[src/rtl/if_stage_pkg.sv]
// Shared CPU definitions for the fetch stage: FSM encodings, NOP word, reset PC.
// Latency: n/a (types and constants only).
// Backpressure: n/a.
package if_stage_pkg;

  // Fetch-stage control states
  typedef enum logic [1:0] {
    BOOT = 2'd0,
    RUN  = 2'd1,
    HALT = 2'd2
  } if_state_t;

  // Instruction word used for pipeline bubbles
  localparam logic [31:0] NOP_WORD = 32'h0000_0000;

  // Default PC loaded at reset
  localparam logic [31:0] RESET_PC_DEFAULT = 32'h0000_0000;

endpackage

[src/rtl/if_id_reg.sv]
// IF/ID pipeline register with load / hold / bubble select.
// Latency: 1 cycle from load to outputs.
// Backpressure: hold when neither load nor bubble is asserted (stall).
// Ports: clk, rst_n (async active-low); load, bubble (controls);
//        in_instr, in_pc4 (fetched data); id_instr, id_pc4, id_valid (registered).
module if_id_reg
  import if_stage_pkg::*;
#(
  parameter int WIDTH = 32
) (
  input  logic             clk,
  input  logic             rst_n,
  input  logic             load,
  input  logic             bubble,
  input  logic [WIDTH-1:0] in_instr,
  input  logic [WIDTH-1:0] in_pc4,
  output logic [WIDTH-1:0] id_instr,
  output logic [WIDTH-1:0] id_pc4,
  output logic             id_valid
);

  always_ff @(posedge clk or negedge rst_n) begin
    if (!rst_n) begin
      id_instr <= WIDTH'(NOP_WORD);
      id_pc4   <= '0;
      id_valid <= 1'b0;
    end else if (bubble) begin
      id_instr <= WIDTH'(NOP_WORD);
      id_pc4   <= '0;
      id_valid <= 1'b0;
    end else if (load) begin
      id_instr <= in_instr;
      id_pc4   <= in_pc4;
      id_valid <= 1'b1;
    end
  end

endmodule

[src/rtl/if_stage.sv]
// Instruction fetch stage: PC, BOOT/RUN/HALT control, fetch counter, IF/ID register.
// Latency: imem_addr is combinational from PC; IF/ID outputs one cycle after fetch.
// Backpressure: stall holds PC and IF/ID; imem_ready=0 inserts a bubble; redirect wins.
// Ports: clk, rst_n; imem_addr/imem_data/imem_ready (instruction memory);
//        stall, redirect, redirect_pc, halt_req (control); id_instr, id_opcode,
//        id_pc4, id_valid (IF/ID); halted, fetch_count (status).
module if_stage
  import if_stage_pkg::*;
#(
  parameter int               WIDTH    = 32,
  parameter logic [WIDTH-1:0] RESET_PC = WIDTH'(RESET_PC_DEFAULT)
) (
  input  logic             clk,
  input  logic             rst_n,
  output logic [WIDTH-1:0] imem_addr,
  input  logic [WIDTH-1:0] imem_data,
  input  logic             imem_ready,
  input  logic             stall,
  input  logic             redirect,
  input  logic [WIDTH-1:0] redirect_pc,
  input  logic             halt_req,
  output logic [WIDTH-1:0] id_instr,
  output logic [5:0]       id_opcode,
  output logic [WIDTH-1:0] id_pc4,
  output logic             id_valid,
  output logic             halted,
  output logic [31:0]      fetch_count
);

  if_state_t        state_q, state_d;
  logic [WIDTH-1:0] pc_q, pc_d;
  logic [WIDTH-1:0] pc_plus4;
  logic [WIDTH-1:0] redirect_aligned;
  logic             ifid_load;
  logic             ifid_bubble;
  logic             count_inc;

  // Natural wrap of the adder gives the modulo-2^WIDTH behaviour
  assign pc_plus4         = pc_q + WIDTH'(4);
  // Targets are forced word-aligned
  assign redirect_aligned = redirect_pc & ~WIDTH'(2'b11);

  always_ff @(posedge clk or negedge rst_n) begin
    if (!rst_n) begin
      state_q     <= BOOT;
      pc_q        <= RESET_PC;
      fetch_count <= 32'd0;
    end else begin
      state_q <= state_d;
      pc_q    <= pc_d;
      if (count_inc) fetch_count <= fetch_count + 32'd1;
    end
  end

  always_comb begin
    state_d     = state_q;
    pc_d        = pc_q;
    ifid_load   = 1'b0;
    ifid_bubble = 1'b0;
    count_inc   = 1'b0;
    case (state_q)
      BOOT: begin
        // One idle cycle after reset; redirect is ignored here
        ifid_bubble = 1'b1;
        state_d     = RUN;
      end
      RUN: begin
        if (redirect) begin
          pc_d        = redirect_aligned;
          ifid_bubble = 1'b1;
        end else if (stall) begin
          // hold everything
        end else if (imem_ready) begin
          ifid_load = 1'b1;
          pc_d      = pc_plus4;
          count_inc = 1'b1;
        end else begin
          ifid_bubble = 1'b1;
        end
        // This cycle's fetch still completes before entering HALT
        if (halt_req) state_d = HALT;
      end
      HALT: begin
        ifid_bubble = 1'b1;
        if (redirect) pc_d = redirect_aligned;
        if (!halt_req) state_d = RUN;
      end
      default: begin
        ifid_bubble = 1'b1;
        state_d     = BOOT;
      end
    endcase
  end

  if_id_reg #(.WIDTH(WIDTH)) u_if_id_reg (
    .clk      (clk),
    .rst_n    (rst_n),
    .load     (ifid_load),
    .bubble   (ifid_bubble),
    .in_instr (imem_data),
    .in_pc4   (pc_plus4),
    .id_instr (id_instr),
    .id_pc4   (id_pc4),
    .id_valid (id_valid)
  );

  assign imem_addr = pc_q;
  assign id_opcode = id_instr[31:26];
  assign halted    = (state_q == HALT);

endmodule

[config.mk]
export PLATFORM = ihp-sg13g2
export DESIGN_NAME = if_stage
export DESIGN_NICKNAME = d
export VERILOG_FILES = /design/src/rtl/if_stage_pkg.sv /design/src/rtl/if_id_reg.sv /design/src/rtl/if_stage.sv
export SDC_FILE = /design/constraint.sdc
export NUM_CORES = 1
export LEC_CHECK = 0
export BUFFER_PORTS_ARGS = -buffer_cell sg13g2_buf_2
export CAP_MARGIN = 20
export CORE_ASPECT_RATIO = 0.8
export CORE_MARGIN = 17
export CORE_UTILIZATION = 45
export DETAILED_ROUTE_END_ITERATION = 6
export PLACE_DENSITY = 0.68
export SLEW_MARGIN = 20
export SYNTH_ARGS = -nofsm -noshare
export SYNTH_HDL_FRONTEND = slang
export SYNTH_SLANG_ARGS = --single-unit
[constraint.sdc]
create_clock -name clk -period 2.2 [get_ports clk]
set_input_delay 0.33 -clock clk [delete_from_list [all_inputs] [get_ports clk]]
set_output_delay 0.33 -clock clk [all_outputs]
set_load 0.02 [all_outputs]
---- After elaboration in Yosys (flattened, before gate mapping) ----
Index checks and enable logic that the tools add are counted.
storage, ports and cells
  output and inout port bits .............. 136
  bits in latches ......................... 0
  memory bits (writable) .................. 0
  ROM bits ................................ 0
  bits in registers ....................... 131
  memories ................................ 0
  bits of input ports ..................... 70
  logic and storage cells ................. 42
operators by class
  divide/modulo/power cells ............... 0
  multiply operators ...................... 0
  mux-type cells .......................... 22
  order comparisons ....................... 0
  bitwise gates (word level) .............. 0
  eq/ne operators ......................... 7
  reduce and logical (&&, ||, !) cells .... 5
  shift operators ......................... 0
  add/subtract/negate cells ............... 2
operator list
  kind                                                             number
  32-bit 2-to-1 mux                                                8
  32-bit one-hot mux with 2 select lines                           1
  32-bit by 1-bit adder with 32-bit output, second input constant  1
  32-bit by 3-bit adder with 32-bit output, second input constant  1
  1-bit 2-to-1 mux                                                 10
  2-bit inequality test, second input constant                     3
  3-bit inequality test, second input constant                     2
  2-bit one-hot mux with 3 select lines                            1
  2-bit 2-to-1 mux                                                 2
  4-bit AND reduction                                              1
  2-bit nonzero test                                               2
  2-bit by 1-bit == test with 1-bit output, second input constant  1
  2-bit == test, second input constant                             1
  2-bit zero test                                                  1
  2-bit AND reduction                                              1

---- Logic depth before layout (Yosys ltp) ----
Gate-level depths: netlist of run 1.
  depth after elaboration ................. 6
  mapped depth ............................ 8
  mapped depth without buffers ............ 5

---- Hierarchy ----
A second synthesis of run 1 with hierarchy kept.
second synthesis, totals
  cells, all modules ...................... 736
  area total of the unflattened synthesis .. 12749.3 um^2
by module, submodules not included
  module     area an instance (um^2)  instances  cells an instance
  if_stage   7164.6                   1          456
  if_id_reg  5584.7                   1          280

---- Least setup slack after synthesis of run 1 ----
Ideal clock, no wire load.
  path type ............................... reg2reg
  start ................................... register pc_q[3], in the netlist imem_addr[3]
  end ..................................... register u_if_id_reg.id_pc4[30]
  stages on the path, launching flop included .. 8
  period minus slack after synthesis ...... 1.361 ns
  slack ................................... 0.839 ns
  library setup time ...................... 0.119 ns
  data arrival time ....................... 1.242 ns
  cells stage by stage .................... dfrbpq_1 > buf_8 > and4_1 > buf_1 > nand3_1 > nor4_2 > mux2_1 > a21o_1
on the way
  longest elaborated chain between the ends .. 3
RTL lines
  element                                   line             source
  start: declaration                        if_stage.sv:31   logic [WIDTH-1:0] pc_q, pc_d;
  start signal: assignment                  if_stage.sv:50   pc_q <= pc_d;
  32-bit by 3-bit adder with 32-bit output  if_stage.sv:39   assign pc_plus4 = pc_q + WIDTH'(4);
  32-bit 2-to-1 mux                         if_id_reg.sv:31  end else if (load) begin
  32-bit 2-to-1 mux                         if_id_reg.sv:27  end else if (bubble) begin
  end signal: assignment                    if_id_reg.sv:33  id_pc4 <= in_pc4;
  end: declaration                          if_id_reg.sv:18  output logic [WIDTH-1:0] id_pc4,
No other way between the ends. The select of a mux whose other input is x is not followed.
A chain may end at the register's enable or synchronous reset.

---- Worst setup path after layout of run 1 ----
  start ................................... register pc_q[2], in the netlist imem_addr[2]
  end ..................................... register u_if_id_reg.id_pc4[22]
Same word-level chain as after synthesis.

==> qor.yml, run 1 <==
synthesis:
  synthTopCellsByCount: "dfrbpq_1, o21ai_1, nand2_1"
  synth_top_area_cell: "dfrbpq_1"
  yosys-top-cells-area: "dfrbpq_1, xnor2_1, o21ai_1"
  synthCells: 658
  ys_warn_count: 1
  synth-seq-area-share_pct: 54.6
  synth_ff_type: "dfrbpq_1"
  ys_seq_elements: 127
  yosysMostFrequentCell: "dfrbpq_1"
  ys_types: 32
  yosysTopAreaCellShare_pct: 54.6
  postSynthAreaPerCell_um2: 17.3
  synth_area_mm2: 0.0114
routing:
  ant_nets: 0
  drt_first_iter_violations: 286
  viasPerCell: 6.03
  wire_per_inst_um: 29.8
  drc: 0
  drtPass1Iterations: 4
  vias: 5500
  drt_wl_total_um: 27100
clock_network:
  numCtsBuffers: 49
  clock-sinks: 127
  clk_latency_ps: 360
  cts-root-buf: "buf_8"
  cts-resized-gates: 0
  clkSlewWorstSetupHoldPaths_ps: 20
  clock_path_buffers: 3
  postCtsSetupBuffers: 0
  holdBufCountCts: 0
  cts_max_level: 5
  cts_tree: "built"
critical_path:
  crit_type: "flop to flop"
  arrival_ps: 1950
  crit_fanout: 8
  ff2ff_path_depth: 6
  start_kind: "flop"
  reg2reg_slack_ps: 490
  cp-end-kind: "flop"
  r2r-start: "imem_addr[2]$_DFFE_PN0P_"
  cp.required_ps: 2440
  r2r_end: "u_if_id_reg.id_pc4[22]$_DFFE_PN0P_"
global_route:
  grt.overflow.total: 0
  grt_pass1_vias: 5912
  antenna_found_initial: 0
  track_usage_pct: 9.67
  grt_max_degree: 17
  grt_pass1_wl_um: 41400
power_and_ir_drop:
  p_int_mw: 6.32
  p_comb_share_pct: 16.8
  leakagePower_nw: 728
  switching_share_pct: 24.3
  power_density_mw_per_mm2: 569
  finalPower_mw: 8.35
  switchingPower_mw: 2.03
  ir_worst_vdd_mv: 12.1
  clockPowerShare_pct: 36.0
  power.share.sequential_pct: 47.1
cells_and_area:
  post-route-util_pct: 59.1
  antenna_cells: 0
  syn2layout_area_growth_pct: 28.6
  drive_above_1_share_pct: 28.4
  fill_cells: 1353
  final_nets: 983
  final_cell_area_mm2: 0.0147
timing:
  period_share_pct: 77.8
  fin_ws_ps: 489
  slew_violations: 0
  rsz0062_at_grt: "false"
  fin_skew_ps: 4.73
  report.final.hold_viol_count: 0
  fin_setup_tns_ps: 0
  drv_fanout: 1
  max_slew_margin_pct: 81.9
  fmax_ghz: 0.585
  post-route-min-period_ps: 1710
  tightest_slew_ps: 453
  finalSetupViolations: 0
min_path:
  whs_path_depth: 2
  min_path_type: "input port to flop"
  hp-start: "halt_req"
  min_to: "state_q[0]$_DFFE_PN0P_"
floorplanning:
  die_y_um: 176
  nWellTaps: 0
  initial_core_util_pct: 45.9
  fp.coreArea_mm2: 0.0248
  die_area_mm2: 0.0374
  die_w_um: 212
  io_pins: 206
  num_rows: 37
run:
  max_cap_violations: 0
placement:
  io_buffers: 199
  dp_worst_setup_slack_ps: 414
  post-dp-hpwl_um: 21300
  placed_cell_area_mm2: 0.0132
  globalplace.congestion: 0.593
outcome:
  failed_checks: "max-fanout violations"
  outcome: "complete, but fails checks"
## power by group through the flow
stage | Clock, mW | Combinational, mW | Sequential (mW)
2_1_floorplan | 0 | 0.799 | 4.02
3_3_place_gp | 0 | 1.38 | 3.93
3_5_place_dp | 0 | 1.40 | 3.95
4_1_cts | 3.03 | 1.41 | 3.93
5_1_grt | 3.16 | 1.53 | 3.98
6_report | 3.01 | 1.41 | 3.94
## registers in the layout (all words and copies together), names as in the netlist
signal and count:
u_if_id_reg.id_pc4 30, u_if_id_reg.id_instr 32, state_q 2, u_if_id_reg.id_valid 1
fetch_count 32, imem_addr 30
## kinds of logic (layout without fill, tap and decap cells)
logic type,count (synthesis),count (layout),synth area share [%]
muxes,5,5,0.796
DFF,127,127,54.6
other,1,4,0.0637
AOI/OAI and AO/OA,128,128,11.4
buffers and inverters,121,372,7.65
and+or+nand+nor,216,216,17.9
xor gates and xnor gates,60,60,7.64
## through the flow
stage                     cells  hold slack [ps]
after floorplan             661              290
after global placement      862              268
after detailed placement    862              274
after CTS                   912              115
after global routing        912              111
final                       912              133
## layout by cell type (no fill, tap or decap), types with 4 or more instances in the layout
cell type / Yosys / routed
buf_8: 4 / 33
buf_16: 0 / 16
nand3_1: 27 / 27
nor3_1: 21 / 21
nand3b_1: 4 / 4
nor4_2: 4 / 4
a21oi_1: 11 / 11
and3_1: 11 / 11
and2_1: 12 / 12
tielo: 1 / 4
xor2_1: 12 / 12
a21o_1: 7 / 7
buf_1: 50 / 61
a22oi_1: 41 / 41
inv_1: 56 / 57
a221oi_1: 8 / 8
nor4_1: 6 / 6
nand2_1: 58 / 58
and4_1: 9 / 9
dfrbpq_1: 127 / 127
xnor2_1: 48 / 48
mux2_1: 5 / 5
nor2_1: 26 / 26
buf_2: 9 / 205
o21ai_1: 61 / 61
nand2b_1: 4 / 4
nand4_1: 22 / 22
## layer usage
metal | GRT usage, % | up-vias | wire length [um]
Metal5 | 0 | - | 0
Metal4 | 0.119 | 0 | 775
Metal3 | 16.6 | 122 | 12900
Metal2 | 22.7 | 2529 | 13500
Metal1 | - | 2849 | -
## worst max path at each step
stage,start,endpoint,depth (start not counted)
global placement,imem_ready,fetch_count[30]$_DFFE_PN0P_,6
global route,imem_addr[2]$_DFFE_PN0P_,u_if_id_reg.id_pc4[22]$_DFFE_PN0P_,6
detailed placement,imem_ready,fetch_count[30]$_DFFE_PN0P_,6
CTS,imem_addr[2]$_DFFE_PN0P_,u_if_id_reg.id_pc4[22]$_DFFE_PN0P_,6
finish,imem_addr[2]$_DFFE_PN0P_,u_if_id_reg.id_pc4[22]$_DFFE_PN0P_,6
floorplan,imem_addr[3]$_DFFE_PN0P_,u_if_id_reg.id_pc4[30]$_DFFE_PN0P_,7
## layout make-up
class	count	area, um2	share of cell area, %
Clock buffer	49	1500	10.3
Clock inverter	1	5.44	0.0371
Inverter	56	305	2.08
Multi-Input combinational cell	409	4300	29.3
Sequential cell	127	6220	42.4
Tie cell	4	29.0	0.198
Timing Repair Buffer	266	2300	15.7
## worst max-delay path, stage by stage, from the launching register on
cell and delay (ps):
dfrbpq_1 280, nand3_1 240, buf_1 220, or4_1 290, nor3_1 310, xnor2_1 170, o21ai_1 80
Power figures use the tool's default switching activity.
==> inputs of run 2 (changes only) <==
--- a/config.mk
+++ b/config.mk
@@ -5,6 +5,7 @@
 export SDC_FILE = /design/constraint.sdc
 export NUM_CORES = 1
 export LEC_CHECK = 0
+export ABC_AREA = 1
 export BUFFER_PORTS_ARGS = -buffer_cell sg13g2_buf_2
 export CAP_MARGIN = 20
 export CORE_ASPECT_RATIO = 0.8
==> constraint.sdc (replaced) <==
create_clock -name clk -period 1.8 [get_ports clk]
set_input_delay 0.27 -clock clk [delete_from_list [all_inputs] [get_ports clk]]
set_output_delay 0.27 -clock clk [all_outputs]
set_load 0.02 [all_outputs]
==> qor.yml, run 2 <==
critical_path:
  cp.required_ps: 2040  # was 2440 ps
  worst_path_largest_cell_delay_ps: 180  # was 310 ps
  crit_fanout: 8  # unchanged
  reg2reg_slack_ps: -40  # was 490 ps
  r2r-start: "imem_addr[3]$_DFFE_PN0P_"  # was imem_addr[2]$_DFFE_PN0P_
  cpMaxStageDelayCell: "dfrbpq_2"  # was nor3_1
  arrival_ps: 2070  # was 1950 ps
  r2r_end: "imem_addr[26]$_DFFE_PN0P_"  # was u_if_id_reg.id_pc4[22]$_DFFE_PN0P_
  ff2ff_path_depth: 16  # was 6
  crit_type: "flop to flop"  # unchanged
  start_kind: "flop"  # unchanged
  cp-end-kind: "flop"  # unchanged
  crit_top_cell: "nor3_2"
  path_cells: "nand2_2 -> nor3_2 -> nand4_1 -> nor3_2 -> nand4_1 -> buf_2 -> nor3_2 -> nand4_1 -> buf_2 -> nor3_2 -> buf_8 -> buf_1 -> nand2_2 -> buf_1 -> a21oi_2 -> o21ai_1"  # was nand3_1 -> buf_1 -> or4_1 -> nor3_1 -> xnor2_1 -> o21ai_1
min_path:
  min_path_type: "input port to flop"  # unchanged
  min_to: "state_q[0]$_DFFE_PN0P_"  # unchanged
  hp-start: "halt_req"  # unchanged
  whs_path_depth: 2  # unchanged
routing:
  routed-wl-metal4_um: 522  # was 775 um
  drt_first_iter_violations: 208  # was 286
  drt_wl_total_um: 25000  # was 27100 um
  wire_per_inst_um: 25.0  # was 29.8 um
  wl_metal3_um: 11900  # was 12900 um
  viasPerCell: 5.33  # was 6.03
  drc: 0  # unchanged
  vias: 5333  # was 5500
  drt-metal2-wl_um: 12600  # was 13500 um
  drtPass1Iterations: 5  # was 4
  ant_nets: 0  # unchanged
synthesis:
  ys_seq_elements: 127  # unchanged
  ys_types: 26  # was 32
  synth_mux_area_share_pct: 0  # was 0.796%
  ys_warn_count: 1  # unchanged
  synth_top_area_cell: "dfrbpq_1"  # unchanged
  yosysMostFrequentCell: "dfrbpq_1"  # unchanged
  yosys-top-cells-area: "dfrbpq_1, o21ai_1, nand2_1"  # was dfrbpq_1, xnor2_1, o21ai_1
  postSynthAreaPerCell_um2: 16.1  # was 17.3 um2
  synth_xor_area_share_pct: 5.00  # was 7.64%
  yosysTopAreaCellShare_pct: 57.9  # was 54.6%
  synth_compound_gate_area_share_pct: 13.3  # was 11.4%
  synth_area_mm2: 0.0107  # was 0.0114 mm2
  synth_ff_type: "dfrbpq_1"  # unchanged
  synth_comb_area_leader: "simple AND/OR/NAND/NOR gates"  # unchanged
  synthTopCellsByCount: "dfrbpq_1, inv_1, nand2_1"  # was dfrbpq_1, o21ai_1, nand2_1
  synthCells: 667  # was 658
  synth_simple_gate_area_share_pct: 14.5  # was 17.9%
  synth-seq-area-share_pct: 57.9  # was 54.6%
power_and_ir_drop:
  switchingPower_mw: 2.69  # was 2.03 mW
  switching_share_pct: 25.1  # was 24.3%
  ir_worst_vdd_mv: 24.4  # was 12.1 mV
  clockPowerShare_pct: 34.5  # was 36.0%
  power.share.sequential_pct: 45.5  # was 47.1%
  leakagePower_nw: 647  # was 728 nW
  p_comb_share_pct: 20.0  # was 16.8%
  p_int_mw: 8.05  # was 6.32 mW
  power_density_mw_per_mm2: 726  # was 569 mW/mm2
cells_and_area:
  regArea_mm2: 0.00623  # was 0.00622 mm2
  drive_above_1_share_pct: 30.5  # was 28.4%
  reg_top3: "fetch_count: 32 flops, u_if_id_reg.id_instr: 32 flops"  # unchanged
  layout_common_cells: "buf_2, dfrbpq_1, inv_1"  # was buf_2, dfrbpq_1, o21ai_1, buf_1, nand2_1
  final_nets: 1070  # was 983
  fill_cells: 1222  # was 1353
  post-route-util_pct: 63.1  # was 59.1%
  antenna_cells: 0  # unchanged
  mostFrequentLayoutCell: "buf_2"  # unchanged
  multi_input_area_mm2: 0.00364  # was 0.00430 mm2
  syn2layout_area_growth_pct: 37.8  # was 28.6%
floorplanning:
  nWellTaps: 0  # unchanged
  fp.coreArea_mm2: 0.0234  # was 0.0248 mm2
  initial_core_util_pct: 45.8  # was 45.9%
  die_area_mm2: 0.0356  # was 0.0374 mm2
  num_rows: 36  # was 37
  die_y_um: 172  # was 176 um
  die_w_um: 207  # was 212 um
  io_pins: 206  # unchanged
timing:
  slew_violations: 0  # unchanged
  whs_ps: 50.1  # was 133 ps
  report.final.hold_viol_count: 0  # unchanged
  fin_skew_ps: 4.35  # was 4.73 ps
  max_slew_margin_pct: 90.5  # was 81.9%
  fin_ws_ps: -36.3  # was 489 ps
  period_share_pct: 102  # was 77.8%
  post-route-min-period_ps: 1840  # was 1710 ps
  fmax_ghz: 0.545  # was 0.585 GHz
  finalSetupViolations: 7  # was 0
  tightest_slew_ps: 239  # was 453 ps
  rsz0062_at_grt: "true"  # was false
  drv_fanout: 1  # unchanged
global_route:
  grt_pass1_wl_um: 37400  # was 41400 um
  grt_max_degree: 17  # unchanged
  grt.overflow.total: 0  # unchanged
  track_usage_pct: 9.15  # was 9.67%
  grt_pass1_vias: 5638  # was 5912
  antenna_found_initial: 0  # unchanged
placement:
  dp_worst_setup_slack_ps: -69.7  # was 414 ps
  io_buffers: 199  # unchanged
  post-dp-hpwl_um: 19400  # was 21300 um
  globalplace.congestion: 0.540  # was 0.593
clock_network:
  cts_tree: "built"  # unchanged
  clkSlewWorstSetupHoldPaths_ps: 30  # was 20 ps
  clock-sinks: 127  # unchanged
  cts_max_level: 5  # unchanged
  clk_latency_ps: 360  # about the same
  cts-root-buf: "buf_8"  # unchanged
  numCtsBuffers: 49  # unchanged
  clock_path_buffers: 3  # unchanged
outcome:
  failed_checks: "max-fanout violations, negative setup slack"  # was max-fanout violations
  outcome: "complete, but fails checks"  # unchanged
run:
  max_cap_violations: 0  # unchanged
run 2: cell types whose count changed after synthesis, sizes merged, moves of 23 or more:
cell	previous run	this run
a22oi	41	7
a21oi	11	41
inv	56	119
o21ai	61	104
xnor2	48	25
nand2	58	111
buf	65	36
run 2: worst max-delay path: cells and delay by family, from the launching register on:
kind,cells,cell delay (ps)
AOI/OAI and AO/OA,2,130
buffers and inverters,5,510
DFF,1,180
and+or+nand+nor,9,890
run 2: power by group through the flow:
stage                     logic (mW)  registers [mW]  clock network, mW
final                           2.14            4.89               3.71
after global routing            2.35            4.95               3.89
after CTS                       2.09            4.89               3.74
after detailed placement        2.07            4.91                  0
after global placement          2.05            4.90                  0
after floorplan                0.859            5.20                  0
run 2: cell families (layout without fill, tap and decap cells):
logic type / after synthesis / count (layout)
compound gates: 155 / 155
buf+inv: 155 / 486
simple gates: 192 / 192
flops: 127 / 127
xor+xnor: 37 / 37
other cells: 1 / 4
run 2: final cells by class:
class                      instances  area share (%)
multi-input combinational        384            24.6
tie                                4           0.196
sequential                       127            42.1
timing repair buffer             315            18.3
clock buffer                      51            10.3
inverter                         119            4.54
clock inverter                     1          0.0368
run 2: routing by layer:
layer   vias up  global-route usage, %  part of all wire [%]
Metal5        -                      0                 0.028
Metal2     2381                   21.1                    50
Metal4        4                  0.204                   2.1
Metal1     2873                      -                     -
Metal3       75                   15.8                    47
run 2: worst max-delay path by stage:
stage | from | end | slack (ps)
after floorplan | imem_addr[2]$_DFFE_PN0P_ | imem_addr[30]$_DFFE_PN0P_ | -300
after global placement | redirect | fetch_count[31]$_DFFE_PN0P_ | -20
after detailed placement | imem_addr[4]$_DFFE_PN0P_ | imem_addr[30]$_DFFE_PN0P_ | -70
after CTS | imem_addr[3]$_DFFE_PN0P_ | imem_addr[30]$_DFFE_PN0P_ | -40
after global routing | imem_addr[3]$_DFFE_PN0P_ | u_if_id_reg.id_pc4[27]$_DFFE_PN0P_ | -200
final | imem_addr[3]$_DFFE_PN0P_ | imem_addr[26]$_DFFE_PN0P_ | -40
run 2: what timing repair did:
item	4_1_cts	5_1_grt
hold buffers	0	0
setup buffers	4	20
pin swaps	1	13
setup endpoints to repair	16	36
gates resized for setup	2	30
run 2: stage by stage:
step / area (um2) / power (mW) / setup TNS (ps) / instances
2_1_floorplan: 10800 / 6.06 / -4840 / 670
3_3_place_gp: 13000 / 6.94 / -16.5 / 925
3_5_place_dp: 13000 / 6.98 / -344 / 925
4_1_cts: 14500 / 10.7 / -124 / 981
5_1_grt: 14800 / 11.2 / -3640 / 1001
6_report: 14800 / 10.7 / -133 / 1001
==> inputs of run 3 (changes only) <==
--- a/config.mk
+++ b/config.mk
@@ -13,6 +13,7 @@
 export CORE_UTILIZATION = 45
 export DETAILED_ROUTE_END_ITERATION = 6
 export PLACE_DENSITY = 0.68
+export SKIP_LAST_GASP = 1
 export SLEW_MARGIN = 20
 export SYNTH_ARGS = -nofsm -noshare
 export SYNTH_HDL_FRONTEND = slang
==> constraint.sdc (replaced) <==
create_clock -name clk -period 1.9 [get_ports clk]
set_input_delay 0.285 -clock clk [delete_from_list [all_inputs] [get_ports clk]]
set_output_delay 0.285 -clock clk [all_outputs]
set_load 0.02 [all_outputs]
==> qor.yml, run 3 (synthesis gave the netlist of run 2 again) <==
outcome:
  outcome: "complete, but fails checks"  # unchanged
  failed_checks: "max-fanout violations, negative setup slack"  # unchanged
timing:
  tightest_slew_ps: 284  # was 239 ps
  rsz0062_at_grt: "true"  # unchanged
  slew_violations: 0  # unchanged
  post-route-min-period_ps: 2010  # was 1840 ps
  fmax_ghz: 0.496  # was 0.545 GHz
  fin_ws_ps: -115  # was -36.3 ps
  report.final.hold_viol_count: 0  # unchanged
  finalSetupViolations: 20  # was 7
  drv_fanout: 1  # unchanged
  period_share_pct: 106  # was 102%
  max_slew_margin_pct: 88.7  # was 90.5%
  fin_skew_ps: 22.7  # was 4.35 ps
clock_network:
  cts-root-buf: "buf_8"  # unchanged
  clk_latency_ps: 380  # was 360 ps
  cts_max_level: 5  # unchanged
  clock-sinks: 127  # unchanged
  clkSlewWorstSetupHoldPaths_ps: 30  # about the same
  clock_path_buffers: 3  # unchanged
  holdBufCountCts: 0  # unchanged
  numCtsBuffers: 49  # unchanged
  cts_tree: "built"  # unchanged
placement:
  placed_cells: 913  # was 925
  dp_worst_setup_slack_ps: 0.910  # was -69.7 ps
  post-dp-hpwl_um: 19500  # was 19400 um
  globalplace.congestion: 0.565  # was 0.540
  io_buffers: 199  # unchanged
floorplanning:
  die_w_um: 207  # unchanged
  die_y_um: 172  # unchanged
  fp.coreArea_mm2: 0.0234  # unchanged
  num_rows: 36  # unchanged
  io_pins: 206  # unchanged
  nWellTaps: 0  # unchanged
  initial_core_util_pct: 45.8  # unchanged
  die_area_mm2: 0.0356  # unchanged
cells_and_area:
  fill_cells: 1237  # was 1222
  drive_above_1_share_pct: 29.7  # was 30.5%
  multi_input_area_mm2: 0.00362  # was 0.00364 mm2
  final_cells: 988  # was 1001
  reg_top3: "fetch_count: 32 flops, u_if_id_reg.id_instr: 32 flops"  # unchanged
  layout_common_cells: "buf_2, dfrbpq_1, inv_1"  # unchanged
  regArea_mm2: 0.00623  # about the same
  syn2layout_area_growth_pct: 36.5  # was 37.8%
  antenna_cells: 0  # unchanged
  post-route-util_pct: 62.5  # was 63.1%
  mostFrequentLayoutCell: "buf_2"  # unchanged
  final_nets: 1056  # was 1070
global_route:
  grt_max_degree: 17  # unchanged
  grt_pass1_vias: 5726  # was 5638
  antenna_found_initial: 0  # unchanged
  grt.overflow.total: 0  # unchanged
  grt_pass1_wl_um: 38600  # was 37400 um
  track_usage_pct: 9.46  # was 9.15%
routing:
  drt_wl_total_um: 25400  # was 25000 um
  drc: 0  # unchanged
  drtPass1Iterations: 4  # was 5
  wire_per_inst_um: 25.7  # was 25.0 um
  vias: 5421  # was 5333
  drt_first_iter_violations: 217  # was 208
  ant_nets: 0  # unchanged
  viasPerCell: 5.49  # was 5.33
run:
  max_cap_violations: 0  # unchanged
critical_path:
  start_kind: "flop"  # unchanged
  cp-end-kind: "flop"  # unchanged
  crit_fanout: 3  # was 8
  ff2ff_path_depth: 17  # was 16
  crit_type: "flop to flop"  # unchanged
  arrival_ps: 2260  # was 2070 ps
  cp.required_ps: 2140  # was 2040 ps
min_path:
  min_path_type: "input port to flop"  # unchanged
  whs_path_depth: 2  # unchanged
power_and_ir_drop:
  ir_worst_vdd_mv: 11.5  # was 24.4 mV
  power_density_mw_per_mm2: 692  # was 726 mW/mm2
  leakagePower_nw: 651  # was 647 nW
  finalPower_mw: 10.1  # was 10.7 mW
-- run 3: changes by cell type in the layout (fill, tap and decap cells not counted), sizes merged --
cell / change
buf: -13
-- run 3: cell type report --
| class | count | area share, % |
|---|---|---|
| tie | 4 | 0.198 |
| multi-input combinational | 384 | 24.7 |
| sequential | 127 | 42.5 |
| inverter | 119 | 4.55 |
| clock inverter | 1 | 0.0371 |
| clock buffer | 52 | 10.4 |
| timing repair buffer | 301 | 17.6 |
-- run 3: what timing repair did --
item	CTS	global route
setup buffers	0	22
resized for setup	0	18
endpoints found under the setup margin	0	33
-- run 3: metal layers --
layer,GRT usage (%),vias up,wire [um]
Metal1,-,2847,-
Metal3,16.2,102,12100
Metal4,0,0,590
Metal2,22.2,2472,12700
Metal5,0,-,0
-- run 3: worst paths after layout --
check | slack (ps) | from | endpoint
min in group asynchronous | 360 | rst_n | u_if_id_reg.id_pc4[30]$_DFFE_PN0P_
max reg2reg | -110 | imem_addr[3]$_DFFE_PN0P_ | u_if_id_reg.id_pc4[22]$_DFFE_PN0P_
min | 80 | halt_req | state_q[0]$_DFFE_PN0P_
min reg2reg | 290 | u_if_id_reg.id_pc4[9]$_DFFE_PN0P_ | u_if_id_reg.id_pc4[9]$_DFFE_PN0P_
max | -110 | imem_addr[3]$_DFFE_PN0P_ | u_if_id_reg.id_pc4[22]$_DFFE_PN0P_
max in group asynchronous | 1110 | rst_n | imem_addr[16]$_DFFE_PN0P_
-- run 3: power breakdown --
part	switching [mW]	total [mW]	internal [mW]
clock	1.01	3.52	2.51
combinational	1.23	1.95	0.716
sequential	0.305	4.68	4.37
-- run 3: metrics by stage --
stage	hold WS [ps]	area (um2)	TNS (ps)
after floorplan	281	10800	-2460
after global placement	277	12900	0
after detailed placement	279	12900	0
after CTS	55.3	14400	0
after global routing	45.1	14700	-3920
final	78.3	14700	-1230
-- run 3: worst max-delay path: stages, from the launching register on --
cell and delay [ps]:
dfrbpq_2 190, nand2_2 60, nor3_2 130, nand4_1 170, nor3_2 150, nand4_1 160
buf_4 130, nor3_2 80, nand4_1 180, buf_1 110, buf_2 90, inv_4 30
buf_1 60, a21oi_1 70, nor2b_2 100, buf_1 100, nand2_2 50, o21ai_1 40
